### src/rtl/sort_stream_if.sv
// Stream bundle for sort_stream: input word stream in, sorted word stream out.
// Latency: none (wires only).
// Backpressure: in_ready / out_ready close each valid/ready handshake.
interface sort_stream_if #(
  parameter int WIDTH = 8
);

  // Producer -> sorter
  logic             in_valid;
  logic             in_ready;
  logic [WIDTH-1:0] in_data;
  logic             in_last;

  // Sorter -> consumer
  logic             out_valid;
  logic             out_ready;
  logic [WIDTH-1:0] out_data;
  logic             out_last;

  // Sorter side
  modport slave (
    input  in_valid,
    input  in_data,
    input  in_last,
    output in_ready,
    output out_valid,
    output out_data,
    output out_last,
    input  out_ready
  );

  // Producer/consumer side
  modport master (
    output in_valid,
    output in_data,
    output in_last,
    input  in_ready,
    input  out_valid,
    input  out_data,
    input  out_last,
    output out_ready
  );

endinterface

### src/rtl/sort_stream.sv
// Streaming frame sorter: load up to DEPTH words, odd-even transposition sort, drain in order.
// Latency: DEPTH+1 cycles from the frame-ending input transfer to the first output word.
// Backpressure: in_ready only in LOAD; output word/last held stable while out_valid && !out_ready.
// Build option SORT_DESC_EN: descending order with all-zeros pad (default ascending, all-ones pad).
module sort_stream #(
  parameter  int WIDTH = 8,
  parameter  int DEPTH = 8,
  localparam int CW    = $clog2(DEPTH + 1)
) (
  input  logic           clk,
  input  logic           rst_n,
  sort_stream_if.slave   s,
  output logic           busy
);

  // Slot index width; a count never exceeds DEPTH, a slot index never exceeds DEPTH-1.
  localparam int AW = (DEPTH > 1) ? $clog2(DEPTH) : 1;

  localparam logic [CW-1:0] LAST_IDX = CW'(DEPTH - 1);
  localparam logic [CW-1:0] ONE      = CW'(1);

  // Pad value fills unused slots so they sort behind every real word.
`ifdef SORT_DESC_EN
  localparam logic [WIDTH-1:0] PAD = '0;
`else
  localparam logic [WIDTH-1:0] PAD = '1;
`endif

  typedef enum logic [1:0] {
    LOAD  = 2'd0,
    SORT  = 2'd1,
    DRAIN = 2'd2
  } state_t;

  state_t           state_q, state_d;
  logic [CW-1:0]    count_q, count_d;     // words in the current frame
  logic [CW-1:0]    stage_q, stage_d;     // sort stage index k
  logic [CW-1:0]    rd_ptr_q, rd_ptr_d;   // slot currently presented on out_data
  logic [WIDTH-1:0] slot_q [DEPTH];
  logic [WIDTH-1:0] slot_d [DEPTH];
  logic [WIDTH-1:0] sorted [DEPTH];       // slots after this cycle's exchange stage

  logic             out_valid_q, out_valid_d;
  logic [WIDTH-1:0] out_data_q,  out_data_d;
  logic             out_last_q,  out_last_d;

  logic             in_acc;
  logic             out_acc;
  logic [CW-1:0]    nxt_ptr;

  // True when the pair (a at lower index, b at higher index) must be exchanged.
  // Ties never swap, which keeps the network stable for equal keys.
  function automatic logic out_of_order(input logic [WIDTH-1:0] a,
                                        input logic [WIDTH-1:0] b);
`ifdef SORT_DESC_EN
    return a < b;
`else
    return a > b;
`endif
  endfunction

  assign in_acc  = s.in_valid && (state_q == LOAD);
  assign out_acc = out_valid_q && s.out_ready;
  assign nxt_ptr = rd_ptr_q + ONE;

  // One odd-even transposition stage: even pairs on even k, odd pairs on odd k.
  always_comb begin
    sorted = slot_q;
    for (int i = 0; i < DEPTH - 1; i++) begin
      if ((((i % 2) != 0) == stage_q[0]) && out_of_order(slot_q[i], slot_q[i+1])) begin
        sorted[i]   = slot_q[i+1];
        sorted[i+1] = slot_q[i];
      end
    end
  end

  // Next-state and output-register logic for LOAD -> SORT -> DRAIN.
  always_comb begin
    state_d     = state_q;
    count_d     = count_q;
    stage_d     = stage_q;
    rd_ptr_d    = rd_ptr_q;
    slot_d      = slot_q;
    out_valid_d = out_valid_q;
    out_data_d  = out_data_q;
    out_last_d  = out_last_q;

    unique case (state_q)
      LOAD: begin
        if (in_acc) begin
          slot_d[count_q[AW-1:0]] = s.in_data;
          count_d                 = count_q + ONE;
          // Frame ends on in_last or when the last free slot is filled.
          if (s.in_last || (count_q == LAST_IDX)) begin
            state_d = SORT;
            stage_d = '0;
          end
        end
      end

      SORT: begin
        slot_d  = sorted;
        stage_d = stage_q + ONE;
        // DEPTH stages fully sort any DEPTH-entry array; present slot 0 straight from the last stage.
        if (stage_q == LAST_IDX) begin
          state_d     = DRAIN;
          rd_ptr_d    = '0;
          out_valid_d = 1'b1;
          out_data_d  = sorted[0];
          out_last_d  = (count_q == ONE);
        end
      end

      DRAIN: begin
        if (out_acc) begin
          if (rd_ptr_q == count_q - ONE) begin
            // Final word taken: clear the frame and reopen the input next cycle.
            state_d     = LOAD;
            count_d     = '0;
            rd_ptr_d    = '0;
            out_valid_d = 1'b0;
            out_data_d  = '0;
            out_last_d  = 1'b0;
            for (int i = 0; i < DEPTH; i++) begin
              slot_d[i] = PAD;
            end
          end else begin
            rd_ptr_d   = nxt_ptr;
            out_data_d = slot_q[nxt_ptr[AW-1:0]];
            out_last_d = (nxt_ptr == count_q - ONE);
          end
        end
      end

      default: begin
        state_d = LOAD;
      end
    endcase
  end

  // State and datapath registers; reset aborts any frame and refills the pad.
  always_ff @(posedge clk or negedge rst_n) begin
    if (!rst_n) begin
      state_q     <= LOAD;
      count_q     <= '0;
      stage_q     <= '0;
      rd_ptr_q    <= '0;
      out_valid_q <= 1'b0;
      out_data_q  <= '0;
      out_last_q  <= 1'b0;
      for (int i = 0; i < DEPTH; i++) begin
        slot_q[i] <= PAD;
      end
    end else begin
      state_q     <= state_d;
      count_q     <= count_d;
      stage_q     <= stage_d;
      rd_ptr_q    <= rd_ptr_d;
      out_valid_q <= out_valid_d;
      out_data_q  <= out_data_d;
      out_last_q  <= out_last_d;
      slot_q      <= slot_d;
    end
  end

  assign s.in_ready  = (state_q == LOAD);
  assign s.out_valid = out_valid_q;
  assign s.out_data  = out_data_q;
  assign s.out_last  = out_last_q;
  assign busy        = (state_q != LOAD);

  // A stalled output word must not move or vanish.
  a_out_hold: assert property (@(posedge clk) disable iff (!rst_n)
    (out_valid_q && !s.out_ready) |=> (out_valid_q && $stable(out_data_q) && $stable(out_last_q)));

  // Nothing is presented while the frame is still being sorted or loaded.
  a_no_out_outside_drain: assert property (@(posedge clk) disable iff (!rst_n)
    (state_q != DRAIN) |-> !out_valid_q);

endmodule
### src/flat_wrapper.sv
// flat-port wrapper written by rule: the top's interface ports become plain ports
module sort_stream_flat 
#(
  parameter  int WIDTH = 8,
  parameter  int DEPTH = 8,
  localparam int CW    = $clog2(DEPTH + 1)
)
  (clk, rst_n, busy, s_in_valid, s_in_data, s_in_last, s_in_ready, s_out_valid, s_out_data, s_out_last, s_out_ready);
  sort_stream_if #(.WIDTH(WIDTH)) s_i ();
  input  logic clk;
  input  logic rst_n;
  output logic busy;
  input wire logic [$bits(s_i.in_valid)-1:0] s_in_valid;
  input wire logic [$bits(s_i.in_data)-1:0] s_in_data;
  input wire logic [$bits(s_i.in_last)-1:0] s_in_last;
  output wire logic [$bits(s_i.in_ready)-1:0] s_in_ready;
  output wire logic [$bits(s_i.out_valid)-1:0] s_out_valid;
  output wire logic [$bits(s_i.out_data)-1:0] s_out_data;
  output wire logic [$bits(s_i.out_last)-1:0] s_out_last;
  input wire logic [$bits(s_i.out_ready)-1:0] s_out_ready;
  assign s_i.in_valid = s_in_valid;
  assign s_i.in_data = s_in_data;
  assign s_i.in_last = s_in_last;
  assign s_in_ready = s_i.in_ready;
  assign s_out_valid = s_i.out_valid;
  assign s_out_data = s_i.out_data;
  assign s_out_last = s_i.out_last;
  assign s_i.out_ready = s_out_ready;
  sort_stream #(.WIDTH(WIDTH), .DEPTH(DEPTH)) u_core (.clk(clk), .rst_n(rst_n), .s(s_i), .busy(busy));
endmodule
### config.mk
export PLATFORM = ihp-sg13g2
export DESIGN_NAME = sort_stream_flat
export DESIGN_NICKNAME = d
export VERILOG_FILES = /design/src/rtl/sort_stream_if.sv /design/src/rtl/sort_stream.sv /design/src/flat_wrapper.sv
export SDC_FILE = /design/constraint.sdc
export NUM_CORES = 1
export LEC_CHECK = 0
export BUFFER_PORTS_ARGS = -buffer_cell sg13g2_buf_2
export CAP_MARGIN = 20
export CORE_ASPECT_RATIO = 0.8
export CORE_MARGIN = 35
export CORE_UTILIZATION = 50
export DETAILED_ROUTE_END_ITERATION = 10
export HOLD_SLACK_MARGIN = 0.08
export PLACE_DENSITY = 0.67
export SLEW_MARGIN = 20
export SYNTH_ARGS = -nofsm -noshare
export SYNTH_HDL_FRONTEND = slang
export SYNTH_SLANG_ARGS = --single-unit
### constraint.sdc
create_clock -name clk -period 2.2 [get_ports clk]
set_clock_uncertainty 0.15 [all_clocks]
set_input_delay 0.22 -clock clk [delete_from_list [all_inputs] [get_ports clk]]
set_output_delay 0.22 -clock clk [all_outputs]
set_load 0.01 [all_outputs]
### ihp-sg13g2_excerpts/config.mk
# Some lines of ihp-sg13g2/config.mk
# The design's config.mk overrides what is set with ?=.
export DONT_USE_CELLS += \
sg13g2_lgcp_1 \
sg13g2_sighold \
sg13g2_slgcp_1 \
sg13g2_dfrbp_2
export CORE_MARGIN ?= 17.5
export PLACE_DENSITY ?= 0.65
export MIN_ROUTING_LAYER    ?= Metal2
export MAX_ROUTING_LAYER    ?= Metal5
### ihp-sg13g2_excerpts/tech.lef
# Some lines of ihp-sg13g2/lef/sg13g2_tech.lef
LAYER Metal1
  TYPE ROUTING ;
  DIRECTION HORIZONTAL ;
  PITCH 0.42 ;
  WIDTH 0.16 ;
END Metal1
LAYER Metal2
  TYPE ROUTING ;
  DIRECTION VERTICAL ;
  PITCH 0.48 ;
  WIDTH 0.20 ;
END Metal2
LAYER Metal3
  TYPE ROUTING ;
  DIRECTION HORIZONTAL ;
  PITCH 0.42 ;
  WIDTH 0.20 ;
END Metal3
LAYER Metal4
  TYPE ROUTING ;
  DIRECTION VERTICAL ;
  PITCH 0.48 ;
  WIDTH 0.20 ;
END Metal4
LAYER Metal5
  TYPE ROUTING ;
  DIRECTION HORIZONTAL ;
  PITCH 0.42 ;
  WIDTH 0.20 ;
END Metal5
# Some lines of ihp-sg13g2/lef/sg13g2_stdcell.lef
SITE CoreSite
  CLASS CORE ;
  SIZE 0.48 BY 3.78 ;
END CoreSite
### ihp-sg13g2_excerpts/setRC.tcl
# Some lines of ihp-sg13g2/setRC.tcl
# Resistance in kohm and capacitance in pF, per um of wire. Final timing uses extracted values instead.
set_layer_rc -layer Metal2 -resistance 2.53519E-03 -capacitance 1.69121E-04
set_layer_rc -layer Metal3 -resistance 1.54329E-03 -capacitance 1.82832E-04
set_layer_rc -layer Metal4 -resistance 6.31424E-04 -capacitance 1.66454E-04
set_layer_rc -layer Metal5 -resistance 6.84051E-04 -capacitance 8.57431E-05
set_wire_rc -signal -resistance 2.07259E-03 -capacitance 1.73072E-04
set_wire_rc -clock -resistance 2.48603E-03 -capacitance 1.44812E-04
### ihp-sg13g2_excerpts/cells.lib
/* Excerpt of the cell library that the flow read, with its values unchanged. It holds, for a
   selection of cell families, the type with the most total area after synthesis (run 1). Some cells
   of the worst setup path after synthesis (run 1) are included. Some of that path's arcs have their
   delay table, with only the index points near the path's slews and loads. Where several tables fit
   an arc's edges, the slowest sets its delay; tables that set no delay on this path are left out.
   Other cells, attributes and tables are omitted. */
/* ihp-sg13g2/lib/sg13g2_stdcell_typ_1p20V_25C.lib */
library (sg13g2_stdcell_typ_1p20V_25C) {
  delay_model : table_lookup;
  capacitive_load_unit (1,pf);
  leakage_power_unit : "1pW";
  time_unit : "1ns";
  voltage_unit : "1V";
  nom_temperature : 25;
  nom_voltage : 1.2;
  operating_conditions (sg13g2_stdcell_typ_1p20V_25C) {
    process : 1;
    temperature : 25;
    voltage : 1.2;
  }
  lu_table_template (TIMING_DELAY_7x7ds1) {
    variable_1 : input_net_transition;
    variable_2 : total_output_net_capacitance;
  }
  cell (sg13g2_a221oi_1) {
    area : 14.5152;
    pin (Y) {
      direction : "output";
      function : "!((A1*A2)+(B1*B2)+C1)";
      timing () {
        related_pin : "B2";
        timing_sense : negative_unate;
        timing_type : combinational;
        when : "(A1 * !A2 * B1 * !C1)";
        cell_fall (TIMING_DELAY_7x7ds1) {
          index_1 ("0.0186, 0.0966");
          index_2 ("0.001, 0.0234, 0.039");
          values ( \
            "0.0498867, 0.144557, 0.208951", \
            "0.0800068, 0.18212, 0.247017" \
          );
        }
      }
    }
    pin (A1) {
      direction : "input";
      capacitance : 0.00296655;
      rise_capacitance : 0.00294125;
      fall_capacitance : 0.00299185;
    }
    pin (A2) {
      direction : "input";
      capacitance : 0.00300247;
      rise_capacitance : 0.00305076;
      fall_capacitance : 0.00295419;
    }
    pin (B1) {
      direction : "input";
      capacitance : 0.00292453;
      rise_capacitance : 0.00291621;
      fall_capacitance : 0.00293285;
    }
    pin (B2) {
      direction : "input";
      capacitance : 0.00302059;
      rise_capacitance : 0.00308525;
      fall_capacitance : 0.00295594;
    }
    pin (C1) {
      direction : "input";
      capacitance : 0.0028559;
      rise_capacitance : 0.00293337;
      fall_capacitance : 0.00277843;
    }
  }
  cell (sg13g2_and4_1) {
    area : 14.5152;
    pin (X) {
      direction : "output";
      function : "(A*B*C*D)";
      timing () {
        related_pin : "A";
        timing_sense : positive_unate;
        timing_type : combinational;
        cell_rise (TIMING_DELAY_7x7ds1) {
          index_1 ("0.0966, 0.174");
          index_2 ("0.001, 0.0234");
          values ( \
            "0.14386, 0.227413", \
            "0.168425, 0.252895" \
          );
        }
      }
    }
    pin (A) {
      direction : "input";
      capacitance : 0.00236977;
      rise_capacitance : 0.0023564;
      fall_capacitance : 0.00238314;
    }
    pin (B) {
      direction : "input";
      capacitance : 0.00249579;
      rise_capacitance : 0.00253026;
      fall_capacitance : 0.00246131;
    }
    pin (C) {
      direction : "input";
      capacitance : 0.00249119;
      rise_capacitance : 0.00253497;
      fall_capacitance : 0.00244741;
    }
    pin (D) {
      direction : "input";
      capacitance : 0.00249915;
      rise_capacitance : 0.00255237;
      fall_capacitance : 0.00244592;
    }
  }
  cell (sg13g2_buf_4) {
    area : 14.5152;
    pin (X) {
      direction : "output";
      function : "A";
      timing () {
        related_pin : "A";
        timing_sense : positive_unate;
        timing_type : combinational;
        cell_fall (TIMING_DELAY_7x7ds1) {
          index_1 ("0.0186, 0.0966, 0.174");
          index_2 ("0.001, 0.0936");
          values ( \
            "0.0624446, 0.126646", \
            "0.0998451, 0.165055", \
            "0.124525, 0.191821" \
          );
        }
      }
    }
    pin (A) {
      direction : "input";
      capacitance : 0.00370215;
      rise_capacitance : 0.0038592;
      fall_capacitance : 0.00354511;
    }
  }
  cell (sg13g2_dfrbpq_1) {
    area : 48.9888;
    cell_leakage_power : 510.516;
    pin (Q) {
      direction : "output";
      function : "IQ";
      timing () {
        related_pin : "CLK";
        timing_sense : non_unate;
        timing_type : rising_edge;
        cell_fall (TIMING_DELAY_7x7ds1) {
          index_1 ("0.0186, 0.0966");
          index_2 ("0.001, 0.0234");
          values ( \
            "0.154285, 0.209118", \
            "0.191894, 0.246853" \
          );
        }
      }
    }
    pin (CLK) {
      direction : "input";
      capacitance : 0.00276968;
      rise_capacitance : 0.00296935;
      fall_capacitance : 0.00253673;
    }
    pin (D) {
      direction : "input";
      capacitance : 0.00141962;
      rise_capacitance : 0.00140953;
      fall_capacitance : 0.00142972;
    }
    pin (RESET_B) {
      direction : "input";
      capacitance : 0.00508666;
      rise_capacitance : 0.00509659;
      fall_capacitance : 0.00507838;
    }
    ff (IQ,IQN) {
      clear : "RESET_B'";
      clocked_on : "CLK";
      next_state : "D";
    }
  }
  cell (sg13g2_mux2_1) {
    area : 18.144;
    cell_leakage_power : 246.339;
    pin (X) {
      direction : "output";
      function : "(!S*A0)+(S*A1)";
    }
    pin (A0) {
      direction : "input";
      capacitance : 0.00278055;
      rise_capacitance : 0.00282301;
      fall_capacitance : 0.00273808;
    }
    pin (A1) {
      direction : "input";
      capacitance : 0.00288461;
      rise_capacitance : 0.0029269;
      fall_capacitance : 0.00284232;
    }
    pin (S) {
      direction : "input";
      capacitance : 0.00505031;
      rise_capacitance : 0.00509659;
      fall_capacitance : 0.00500403;
    }
  }
  cell (sg13g2_nor4_2) {
    area : 21.7728;
    pin (Y) {
      direction : "output";
      function : "!(A+B+C+D)";
      timing () {
        related_pin : "D";
        timing_sense : negative_unate;
        timing_type : combinational;
        cell_rise (TIMING_DELAY_7x7ds1) {
          index_1 ("0.0186, 0.0966, 0.174");
          index_2 ("0.001, 0.0468");
          values ( \
            "0.0622659, 0.339914", \
            "0.0865372, 0.365531", \
            "0.10441, 0.392836" \
          );
        }
      }
    }
    pin (A) {
      direction : "input";
      capacitance : 0.00575888;
      rise_capacitance : 0.00569235;
      fall_capacitance : 0.0058254;
    }
    pin (B) {
      direction : "input";
      capacitance : 0.00571716;
      rise_capacitance : 0.00569981;
      fall_capacitance : 0.0057345;
    }
    pin (C) {
      direction : "input";
      capacitance : 0.00567206;
      rise_capacitance : 0.00570015;
      fall_capacitance : 0.00564397;
    }
    pin (D) {
      direction : "input";
      capacitance : 0.00553397;
      rise_capacitance : 0.00571868;
      fall_capacitance : 0.00534926;
    }
  }
  cell (sg13g2_o21ai_1) {
    area : 9.072;
    cell_leakage_power : 126.64;
    pin (Y) {
      direction : "output";
      function : "!((A1+A2)*B1)";
      timing () {
        related_pin : "A1";
        timing_sense : negative_unate;
        timing_type : combinational;
        cell_fall (TIMING_DELAY_7x7ds1) {
          index_1 ("0.174, 0.3294");
          index_2 ("0.001, 0.0234, 0.039");
          values ( \
            "0.089886, 0.206298, 0.274053", \
            "0.11147, 0.254549, 0.329951" \
          );
        }
      }
    }
    pin (A1) {
      direction : "input";
      capacitance : 0.00337155;
      rise_capacitance : 0.00346418;
      fall_capacitance : 0.00327892;
    }
    pin (A2) {
      direction : "input";
      capacitance : 0.0033406;
      rise_capacitance : 0.00352754;
      fall_capacitance : 0.00315366;
    }
    pin (B1) {
      direction : "input";
      capacitance : 0.00320963;
      rise_capacitance : 0.00329962;
      fall_capacitance : 0.00311964;
    }
  }
}
# After elaboration in Yosys (flattened, before gate mapping)
# Index checks and enable logic that the tools add are counted.
# word_totals
ff_bits,88
wordCells,127
inputBits,13
output_inout_bits,12
# op_classes
muxes,46
magnitude_cmp,10
eq_ne,19
bitwise,3
add_sub_neg,4
n_reduce_logical,30
# op_table
operator,count
2-to-1 mux 64 bit,3
case mux 64 bit (3 select lines),1
2-to-1 mux 16 bit,7
bitwise mux 64 bit,1
> comparator 8 bit,7
2-to-1 mux 8 bit,6
AND reduction 5 bit,8
2-to-1 mux 4 bit,8
binary-select mux 8 bit (select 3 bit),1
demux 8 bit (select 3 bit),1
case mux 4 bit (2 select lines),3
"inequality test 3 x 1 -> 1 bit, second input constant",6
case mux 8 bit (2 select lines),1
"adder 4 x 1 -> 4 bit, second input constant",3
"inequality test 2 x 1 -> 1 bit, second input constant",6
AND reduction 4 bit,3
logical AND 1 bit,10
2-to-1 mux 2 bit,5
"== test 4 x 3 -> 1 bit, second input constant",2
== test 4 bit,2
"greater-or-equal comparator 4 bit, second input constant",2
inverter 3 -> 4 bit,2
nonzero test 2 bit,4
2-to-1 mux 1 bit,6
12 further kinds,14

# Longest topological paths before layout
# Gate-level depths: netlist (run 1).
# logic_depth
depth_word,10
ltp_mapped,12
ltp_nobuf,8

# Least setup slack after synthesis (run 1)
# OpenSTA, ideal clock, no wires.
# synth_path
kind,register to register
start,reg u_core.slot_q[15] (netlist name)
end,reg u_core.slot_q[1] (netlist name)
arrival_time_ns,1.448
setup_ns,0.119
path_buffers,3
required_ns,1.931
stages_incl_launch_ff,11
setup_slack_ns,0.483
period_less_slack_ns,1.717
cell_sequence,dfrbpq_1 > buf_16 > or2_1 > a221oi_1 > and4_1 > a221oi_1 > nor4_2 > o21ai_1 > buf_4 > buf_8 > a21o_1
# synth_between
elab_chain_len,4
# synth_rtl
item,line,text
from (decl),sort_stream.sv:39,logic [WIDTH-1:0] slot_q [DEPTH];
from (signal assigned),sort_stream.sv:162,slot_q <= slot_d;
> comparator 8 bit,sort_stream.sv:58,return a > b;
logical AND 1 bit,sort_stream.sv:70,"if ((((i % 2) != 0) == stage_q[0]) && out_of_order(slot_q[i], slot_q[i+1])) begin"
inequality test 2 x 1 -> 1 bit (no line),-,
AND reduction 5 bit (no line),-,
# Every way passes these cells.
# A chain may end at the register's enable or synchronous reset.

# Worst setup path after layout (run 1)
# layout_path
start,reg u_core.slot_q[54] (netlist name)
end,reg u_core.slot_q[49] (netlist name)
# layout_between
elab_chain_len,4
word_cells_on_any_way,8
cone_classes,order compare: 2; eq/ne: 1; mux: 2; reduce/logical: 3
# layout_rtl
item,line
> comparator 8 bit,sort_stream.sv:58
logical AND 1 bit,sort_stream.sv:70
inequality test 3 x 1 -> 1 bit (no line) or 2-to-1 mux 16 bit (tied branches),-
AND reduction 5 bit (no line) or case mux 64 bit (3 select lines) (tied branches),-
# Several ways; a longest one is shown, not always the timed one. The select of a mux whose other input is x is not followed.

# The excerpt's cells in the synthesized netlist (run 1)
# synth_cell_usage
cell,count,total_area_um2
dfrbpq_1,88,4311.0
mux2_1,51,925.3
o21ai_1,76,689.5
a221oi_1,43,624.2
buf_4,5,72.6
and4_1,2,29.0
nor4_2,1,21.8
other types (26),642,6220.2
total,908,12893.5

# Slew, load and delay along the worst setup path after synthesis (run 1)
# OpenSTA, ideal clock, no wires.
# synth_launch
kind,register to register
launch_clock_arrival_ns,0.0000
# synth_path_arcs
cell,arc,edge_in_out,input_slew_ns,output_load_pF,arc_delay_ns,t_out_ns
dfrbpq_1,CLK to Q,rise to fall,0.0000,0.0168,0.1839,0.1839
buf_16,A to X,fall to fall,0.0597,0.0307,0.0880,0.2718
or2_1,A to X,fall to fall,0.0231,0.0030,0.1001,0.3719
a221oi_1,B2 to Y,fall to rise,0.0286,0.0053,0.1494,0.5213
and4_1,A to X,rise to rise,0.1356,0.0054,0.1729,0.6942
a221oi_1,B2 to Y,rise to fall,0.0500,0.0108,0.1045,0.7987
nor4_2,D to Y,fall to rise,0.1242,0.0248,0.2398,1.0384
o21ai_1,A1 to Y,rise to fall,0.2712,0.0036,0.1185,1.1570
buf_4,A to X,fall to fall,0.0710,0.0253,0.1045,1.2615
buf_8,A to X,fall to fall,0.0356,0.0299,0.0813,1.3428
a21o_1,A2 to X,fall to fall,0.0273,0.0014,0.1053,1.4481
# synth_path_end
arrival_time_ns,1.4481
required_ns,1.9308
setup_slack_ns,0.4827

==> results of run 1 <==
-- per-stage QoR --
step / setup slack [ns] / hold slack (ns)
after floorplan: 0.483 / 0.133
after global placement: 0.185 / 0.132
after detailed placement: 0.180 / 0.135
after CTS: 0.160 / 0.0926
after global routing: 0.0299 / 0.116
final: 0.113 / 0.121
-- registers in the layout, summed over array words and instances (netlist names) --
signal / count
u_core.state_q: 2
u_core.rd_ptr_q: 4
u_core.s.out_data: 8
u_core.stage_q: 4
u_core.count_q: 4
u_core.slot_q: 64
u_core.s.out_last: 1
u_core.s.out_valid: 1
-- worst max path at each step --
| stage | start | endpoint | slack (ns) | depth (start not counted) |
|---|---|---|---|---|
| floorplan | u_core.slot_q[15] | u_core.slot_q[1] | 0.48 | 10 |
| global placement | u_core.slot_q[54] | u_core.slot_q[49] | 0.19 | 9 |
| detailed placement | u_core.slot_q[54] | u_core.slot_q[50] | 0.18 | 9 |
| CTS | u_core.slot_q[7] | u_core.slot_q[4] | 0.16 | 9 |
| global route | u_core.slot_q[54] | u_core.slot_q[49] | 0.03 | 9 |
| finish | u_core.slot_q[54] | u_core.slot_q[49] | 0.11 | 9 |
-- kinds of logic (layout without fill, tap and decap cells) --
kind of cell | after synthesis | in the layout | synth area share [%]
muxes | 65 | 65 | 11.3
DFF | 88 | 88 | 33.4
buffers and inverters | 185 | 221 | 10.5
and+or+nand+nor | 274 | 274 | 18.7
AOI/OAI and AO/OA | 252 | 252 | 21.1
xor gates and xnor gates | 44 | 44 | 4.95
-- Yosys cell counts (16+ instances only) --
| cell | instances | area share [%] |
|---|---|---|
| o21ai_1 | 76 | 5.3 |
| buf_1 | 56 | 3.2 |
| nand2_1 | 39 | 2.2 |
| nand2b_1 | 39 | 2.7 |
| nor2_1 | 62 | 3.5 |
| a21o_1 | 36 | 3.5 |
| xnor2_1 | 20 | 2.3 |
| inv_1 | 81 | 3.4 |
| nor2b_1 | 38 | 2.7 |
| xor2_1 | 24 | 2.7 |
| dfrbpq_1 | 88 | 33 |
| nor3_1 | 18 | 1.3 |
| a22oi_1 | 37 | 3.1 |
| a221oi_1 | 43 | 4.8 |
| or2_1 | 16 | 1.1 |
| buf_2 | 40 | 2.8 |
| a21oi_1 | 60 | 4.2 |
| mux2_1 | 51 | 7.2 |
-- cell type report --
class                   count  area share, %
flip-flops and latches     88           31.5
multi-input cells         635           52.8
inverters                  82           3.28
clock inverters             8          0.318
clock buffers              17           5.48
repair buffers            114           6.58
-- power by group --
part           internal (mW)  switching (mW)
sequential              3.02           0.614
combinational           2.33            2.91
clock                   1.10           0.526
-- layout by cell type, fill, tap and decap left out, drive strengths merged, types with 20 or more instances in the layout --
master	netlist	final
a21oi	60	60
dfrbpq	88	88
mux2	51	51
nand2b	39	39
xor2	24	24
nor2	66	66
a221oi	43	43
nor2b	38	38
buf	103	129
inv	82	90
xnor2	20	20
nand2	39	39
nor3	20	20
a22oi	37	37
o21ai	76	76
a21o	36	36
-- routing by layer --
metal	global-route usage (%)	share of wire, %	up-vias
Metal1	-	-	3291
Metal3	14.1	47	379
Metal2	18.4	44	3296
Metal5	0.123	0.65	-
Metal4	0.762	7.6	14
-- what timing repair did --
item | 4_1_cts | 5_1_grt
setup buffers | 0 | 4
endpoints found under the setup margin | 0 | 1
hold buffers | 2 | 0
endpoints found under the hold margin | 6 | 0
-- worst max-delay path: cells and delay by family (launching register included) --
kind,cells,cell delay [ns]
and+or+nand+nor,4,0.77
AOI/OAI and AO/OA,3,0.49
DFF,1,0.23
buffers and inverters,1,0.18
muxes,1,0.15
==> results.md, run 1 <==
* Setup TNS at 0 ns
* Slowest cell delay on critical path at 0.34 ns
* Fin crit share at 94.9%
* DP Area at 12800 µm²
* Total CTS buffers at 17
* Tmin final at 2.09 ns
* Ys Warns at 1
* 1st-iter DRT viols at 633
* Nature of the critical path startpoint: flip-flop
* Max VDD drop at 8210 µV
* Status: finished, violations left
* Hold Crit Endpoint: u_core.slot_q[61]
* Design area at 13700 µm²
* Critical Path AT at 2.13 ns
* Unrepaired setup endpoints after global routing: false
* PD cells at 768 nW/µm²
* Vias in the first global route at 6907
* Core box area at 25000 µm²
* # rows at 37
* CTS root buf: buf_8
* Drt drc at 0
* DIE WIDTH at 250 µm
* Placed insts at 913
* Io pins at 25
* DR vias at 6980
* Tap cells at 0
* Worst hold path type: in2reg
* Main synth FF type: dfrbpq_1
* Max-fanout violation count at 1
* Worst r2r dst: u_core.slot_q[49]
* Port bufs at 24
* DIE AREA at 53300 µm²
* WL final at 33100 µm
* Die height at 214 µm
* Crit path max fanout at 7
* Clock slew at reported path FFs at 0.03 ns
* Post-Synthesis Cell Area at 12900 µm²
* GRT Total Usage at 8.24%
* Fmax achieved at 479 MHz
* Non-Filler Instances at 944
* Metal3 Routed Length at 15700 µm
* Req. time, crit path at 2.24 ns
* Final Core Density at 54.6%
* Fin. max-slew vios at 0
* Worst Hold Depth at 4
* Area Growth Syn to Fin at 6.06%
* Max-cap violations at 0
* Fraction of layout cells with a size suffix above 1 at 5.51%
* Initial Util at 51.5%
* Count of final setup violators at 0
* Pin count of the biggest net entering global routing at 17
* FF+latch count, synth at 88
* CP max stage cell: nor2_1
* Reg2reg path depth at 9
* Worst-Margin Slew at 0.448 ns
* Initial antenna violation count at 0
* Clock Sink Count at 88
* Vias per cell at 7.39
* N_diodes at 0
* Ordered cell list for the critical path: buf_1 > nand2b_1 > a21oi_1 > nor4_1 > o21ai_1 > nand3_1 > nor2_1 > a221oi_1 > mux2_1
* Violated checks: fanout limit
* R2r setup slk at 0.11 ns
* CP endpoint kind: flip-flop
* Hold_sp: s_in_data[5]
* H-Tree Depth at 4
* Register area at 4310 µm²
* CTS tree: done
* GPL Wtd Cong at 0.507
* DR WL/cell at 35.0 µm
* Sequential cell area fraction in the yosys report at 33.4%
* Congestion Overflow GR at 0
* Count of cell types in the netlist at 33
* Max-slew headroom at the worst pin at 82.1%
* Clock latency on the worst-skew pair at 0.31 ns
* Critical R2R Launch: u_core.slot_q[54]
* Mapped Nets at 921
* Final HPWL DP at 26400 µm
* PostCTS Resize Cnt at 0
* Wl on Metal2 at 14600 µm
* WL Metal4 at 2520 µm
* P_leak at 790 nW
* Final Hold Fails at 0
* Multi-input logic area at 7220 µm²
* Syn avg cell area at 14.2 µm²
* First-pass GRT wire length at 49800 µm
* WS Path Type: reg2reg
* Nets at 951
* Router iterations before antenna repair at 4
* Antenna Violating Nets Remaining at 0
* Clock Tree Buf Depth at 2
* Fillers at 1407
* Synthesized instance count at 908
* Design Power at 10.5 mW
Note: power is estimated with default switching activity, not from simulation.
==> run 2, diff against run 1 <==
--- a/config.mk
+++ b/config.mk
@@ -7,7 +7,7 @@
 export LEC_CHECK = 0
 export BUFFER_PORTS_ARGS = -buffer_cell sg13g2_buf_2
 export CAP_MARGIN = 20
-export CORE_ASPECT_RATIO = 0.8
+export CORE_ASPECT_RATIO = 1.75
 export CORE_MARGIN = 35
 export CORE_UTILIZATION = 50
 export DETAILED_ROUTE_END_ITERATION = 10
==> results.md, run 2 (same netlist as run 1, synthesis figures left out) <==
* Router iterations before antenna repair at 5 (+1)
* Max-cap violations at 0 (unchanged)
* Setup TNS at 0 ns (unchanged)
* Final hold slack at 0.119 ns (-0.00264 ns)
* P_leak at 785 nW (-0.62%)
* Vias in the first global route at 6572 (-4.9%)
* GRT Total Usage at 8.13% (-0.11 points)
* Fraction of layout cells with a size suffix above 1 at 6.69% (+1.2 points)
* DIE WIDTH at 191 µm (-23%)
* Nature of the critical path startpoint: flip-flop
* DR WL/cell at 34.9 µm (-0.35%)
* Fin. max-slew vios at 0 (unchanged)
* Final Hold Fails at 0 (unchanged)
* Clock latency on the worst-skew pair at 0.30 ns (about the same)
* GPL Wtd Cong at 0.522 (+2.9%)
* Crit path max fanout at 7 (unchanged)
* Status: finished, violations left
* Initial Util at 51.3% (-0.22 points)
* Max-fanout violation count at 1 (unchanged)
* WS Path Type: reg2reg
* Req. time, crit path at 2.22 ns (-0.02 ns)
* WL final at 33400 µm (+1.0%)
* Critical Path AT at 2.07 ns (-0.06 ns)
* DR vias at 7227 (+3.5%)
* Commonest non-fill, non-tap cell in the layout: inv_1
* CP endpoint kind: flip-flop
* Worst hold path type: in2reg
* Initial antenna violation count at 0 (unchanged)
* Pin count of the biggest net entering global routing at 17 (unchanged)
* DIE AREA at 54100 µm² (+1.4%)
* Fin crit share at 93.5% (-1.4 points)
* Count of final setup violators at 0 (unchanged)
* R2r setup slk at 0.14 ns (+0.03 ns)
* Die height at 282 µm (+32%)
* Clock slew at reported path FFs at 0.03 ns (about the same)
* Tap cells at 0 (unchanged)
* Max FFs per register at 64 (unchanged)
* Vias per cell at 7.55 (+2.1%)
* Critical path origin: u_core.slot_q[54]
* First-pass GRT wire length at 49200 µm (-1.1%)
* # rows at 55 (+49%)
* Total CTS buffers at 17 (unchanged)
* CTS tree: done
* PD cells at 773 nW/µm² (+0.61%)
* Final Core Density at 54.9% (+0.24 points)
* Worst Setup EP: u_core.slot_q[62]
* Clock Tree Buf Depth at 2 (unchanged)
* Max VDD drop at 7250 µV (-12%)
* CTS root buf: buf_8
* Unrepaired setup endpoints after global routing: false
* H-Tree Depth at 4 (unchanged)
* Worst-Margin Slew at 0.395 ns (-0.0528 ns)
* Core box area at 25100 µm² (+0.43%)
* Io pins at 25 (unchanged)
* Port bufs at 24 (unchanged)
* Violated checks: fanout limit
* Area Growth Syn to Fin at 6.98%
* Max-slew headroom at the worst pin at 84.3% (+2.1 points)
* Drt drc at 0 (unchanged)
* Reg2reg path depth at 12 (+3)
* Critical R2R Launch: u_core.slot_q[54]
* Fillers at 1424 (+1.2%)
* Register area at 4310 µm² (unchanged)
* Final HPWL DP at 26800 µm (+1.5%)
* Worst r2r dst: u_core.slot_q[62]
* Antenna Violating Nets Remaining at 0 (unchanged)
* Largest Register: u_core.slot_q
* Tmin final at 2.06 ns (-0.0312 ns)
* Clock Sink Count at 88 (unchanged)
* Fmax achieved at 486 MHz (+1.5%)
* N_diodes at 0 (unchanged)
* Congestion Overflow GR at 0 (unchanged)
* Nets at 964 (+1.4%)
* Most frequent cells in the layout: inv_1, dfrbpq_1, buf_1
* 1st-iter DRT viols at 726 (+15%)
* Multi-input logic area at 7230 µm² (about the same)
[run 2: per-layer routing]
metal / wire, µm / global-route usage (%)
Metal2: 17100 / 22.2
Metal3: 12000 / 10.2
Metal4: 4250 / 1.45
Metal5: 51 / 0
[run 2: repair_timing]
item	in CTS	in global routing
setup buffers	0	2
hold buffers	2	0
setup endpoints to repair	0	6
hold endpoints to repair	4	0
resized for setup	0	1
[run 2: where the power goes]
| part | switching, mW | total (mW) | internal, mW |
|---|---|---|---|
| Sequential | 0.574 | 3.60 | 3.02 |
| Clock | 0.544 | 1.64 | 1.10 |
| Combinational | 2.99 | 5.42 | 2.43 |
[run 2: layout make-up]
class / count / area share (%)
clock buffer: 17 / 5.43
clock inverter: 8 / 0.316
inverter: 82 / 3.25
multi-input combinational: 635 / 52.4
sequential: 88 / 31.3
timing repair buffer: 127 / 7.35
[run 2: worst min-delay path by stage]
stage,startpoint,end,slack [ns],cells after the start
after floorplan,u_core.slot_q[60],u_core.slot_q[60],0.13,2
after global placement,u_core.s.out_last,u_core.s.out_last,0.13,2
after detailed placement,u_core.s.out_last,u_core.s.out_last,0.14,2
after CTS,s_in_data[0],u_core.slot_q[56],0.1,4
after global routing,s_in_data[5],u_core.slot_q[61],0.11,4
final,s_in_data[5],u_core.slot_q[61],0.12,4
[run 2: through the flow]
step,setup WS [ns],instances,area (µm²),total power [mW]
after floorplan,0.483,908,12900,7.54
after global placement,0.134,928,12900,8.84
after detailed placement,0.135,928,12900,8.88
after CTS,0.0758,955,13800,10.6
after global routing,0.0147,957,13800,11.2
final,0.144,957,13800,10.7
[run 2: critical path, stage by stage, from the launching register on]
cell      delay (ns)
dfrbpq_1        0.24
buf_1           0.16
nand2b_1        0.09
a21oi_1         0.16
nor4_1          0.09
o21ai_1         0.14
nand3_1         0.13
buf_4           0.11
buf_1           0.13
buf_1           0.16
or2_1           0.19
o21ai_1         0.12
a22oi_1         0.07
==> run 3, diff against run 2 <==
--- a/config.mk
+++ b/config.mk
@@ -7,12 +7,15 @@
 export LEC_CHECK = 0
 export BUFFER_PORTS_ARGS = -buffer_cell sg13g2_buf_2
 export CAP_MARGIN = 20
+export CELL_PAD_IN_SITES_DETAIL_PLACEMENT = 1
+export CELL_PAD_IN_SITES_GLOBAL_PLACEMENT = 2
 export CORE_ASPECT_RATIO = 1.75
 export CORE_MARGIN = 35
-export CORE_UTILIZATION = 50
+export CORE_UTILIZATION = 42
+export CTS_BUF_LIST = sg13g2_buf_4
 export DETAILED_ROUTE_END_ITERATION = 10
 export HOLD_SLACK_MARGIN = 0.08
-export PLACE_DENSITY = 0.67
+export PLACE_DENSITY_LB_ADDON = 0.1
 export SLEW_MARGIN = 20
 export SYNTH_ARGS = -nofsm -noshare
 export SYNTH_HDL_FRONTEND = slang
==> results.md, run 3 (same netlist as run 1, synthesis figures left out) <==
* Wl on Metal2 at 22200 µm (+30%)
* Initial Util at 43.1% (-8.2 points)
* Tmin final at 2.07 ns (+0.0177 ns)
* Pin count of the biggest net entering global routing at 17 (unchanged)
* Critical path origin: u_core.slot_q[20]
* GPL Wtd Cong at 0.486 (-6.7%)
* Violated checks: fanout limit
* Setup bufs post-CTS at 0 (unchanged)
* Final Hold Fails at 0 (unchanged)
* WL final at 39400 µm (+18%)
* Io pins at 25 (unchanged)
* Worst Setup EP: u_core.slot_q[31]
* Nature of the critical path startpoint: flip-flop
* Clock slew at reported path FFs at 0.05 ns (+0.02 ns)
* Die height at 302 µm (+6.9%)
* Drt drc at 0 (unchanged)
* Vias in the first global route at 7055 (+7.3%)
* H-Tree Depth at 4 (unchanged)
* WL Metal4 at 3000 µm (-29%)
* Worst hold path type: in2reg
* Critical R2R Launch: u_core.slot_q[20]
* Tap cells at 0 (unchanged)
* Fraction of layout cells with a size suffix above 1 at 7.08% (+0.39 points)
* PD cells at 749 nW/µm² (-3.2%)
* R2r setup slk at 0.13 ns (-0.02 ns)
* Crit path max fanout at 8 (+1)
* Nets at 968 (+0.41%)
* Fin. max-slew vios at 0 (unchanged)
* Port bufs at 24 (unchanged)
* Antenna Violating Nets Remaining at 0 (unchanged)
* Most frequent cells in the layout: inv_1, buf_1, dfrbpq_1
* Max FFs per register at 64 (unchanged)
* Initial antenna violation count at 0 (unchanged)
* Vias per cell at 7.58 (+0.38%)
* Status: finished, violations left
* CTS root buf: buf_4
* Congestion Overflow GR at 0 (unchanged)
* Req. time, crit path at 2.24 ns (+0.02 ns)
* WS Path Type: reg2reg
* Total CTS buffers at 17 (unchanged)
* CP endpoint kind: flip-flop
* DIE WIDTH at 202 µm (+5.8%)
* Area Growth Syn to Fin at 3.71%
* First-pass GRT wire length at 57400 µm (+17%)
* N_diodes at 0 (unchanged)
* Largest Register: u_core.slot_q
* Unrepaired setup endpoints after global routing: false
* DP Area at 13000 µm² (+0.62%)
* Max-cap violations at 0 (unchanged)
* 1st-iter DRT viols at 701 (-3.4%)
* Metal3 Routed Length at 14200 µm (+18%)
* Setup TNS at 0 ns (unchanged)
* Final HPWL DP at 32000 µm (+19%)
* Reg2reg path depth at 9 (-3)
* Critical Path AT at 2.11 ns (+0.04 ns)
* Worst r2r dst: u_core.slot_q[31]
* Clock latency on the worst-skew pair at 0.31 ns (about the same)
* CTS tree: done
* Clock Tree Buf Depth at 2 (unchanged)
* Fmax achieved at 482 MHz (-0.85%)
* Max-fanout violation count at 1 (unchanged)
* DIE AREA at 61100 µm² (+13%)
* GRT Total Usage at 8.51% (+0.38 points)
* DR vias at 7285 (+0.80%)
* # rows at 60 (+9.1%)
* Clock Sink Count at 88 (unchanged)
* Max VDD drop at 5280 µV (-27%)
* Fin crit share at 94.3% (+0.80 points)
* Count of final setup violators at 0 (unchanged)
* Router iterations before antenna repair at 4 (-1)
* DR WL/cell at 41.0 µm (+17%)
* Max-slew headroom at the worst pin at 79.6% (-4.6 points)
* Worst-Margin Slew at 0.511 ns (+0.116 ns)
* Design area at 13400 µm² (-3.1%)
* Core box area at 29900 µm² (+19%)
* P_leak at 1000 nW (+28%)
-- run 3: cell count changes in the layout (fill, tap and decap cells not counted), sizes merged --
cell / before / now
buf: 142 / 146
-- run 3: worst min-delay path by stage --
stage                          from                    to  slack [ns]  cells past startpoint
2_1_floorplan     u_core.slot_q[60]     u_core.slot_q[60]        0.13                      2
5_1_grt                s_in_data[0]     u_core.slot_q[56]        0.09                      4
4_1_cts                 s_out_ready     u_core.state_q[1]        0.09                      4
6_report                s_out_ready     u_core.state_q[1]        0.11                      4
3_3_place_gp      u_core.s.out_last     u_core.s.out_last        0.13                      2
3_5_place_dp   u_core.s.out_data[7]  u_core.s.out_data[7]        0.14                      2
-- run 3: layer usage --
metal	part of all wire (%)	track usage, %
Metal4	7.6	0.850
Metal2	56	24.4
Metal5	0.069	0
Metal3	36	10.6
-- run 3: final cells by class --
type | instances | area, µm²
timing repair buffer | 131 | 1070
fill | 2158 | 16600
sequential | 88 | 4310
clock buffer | 17 | 247
clock inverter | 8 | 43.5
inverter | 82 | 448
multi-input combinational | 635 | 7250
-- run 3: what timing repair did --
action / 4_1_cts / 5_1_grt
endpoints found under the setup margin: 0 / 23
hold buffers: 2 / 0
endpoints found under the hold margin: 7 / 0
gates resized for setup: 0 / 3
-- run 3: critical path, cell delays in order, from the launching register on --
cell and delay [ns]:
dfrbpq_1 0.32, xor2_1 0.14, nor4_2 0.24, buf_1 0.13, o21ai_1 0.05, a21o_1 0.15, a21o_1 0.18, nand3_1 0.06
nand2_1 0.31, mux2_1 0.21
-- run 3: through the flow --
step                      std cells  total power [mW]  util [%]  setup slack [ns]  hold WS [ns]
final                           961              10.0      44.7             0.126         0.105
after global routing            961              10.6      44.7           0.00402        0.0917
after CTS                       961              9.94      44.6            0.0144        0.0889
after detailed placement        934              9.21      43.5            0.0319         0.137
after global placement          934              9.07      43.5           0.00745         0.127
after floorplan                 908              7.54         -             0.483         0.133
-- run 3: where the power goes --
group	total [mW]	internal, mW	switching (mW)
clock network	0.736	0.294	0.441
logic	5.65	2.45	3.20
registers	3.62	3.01	0.610
total	10.0	5.76	4.25
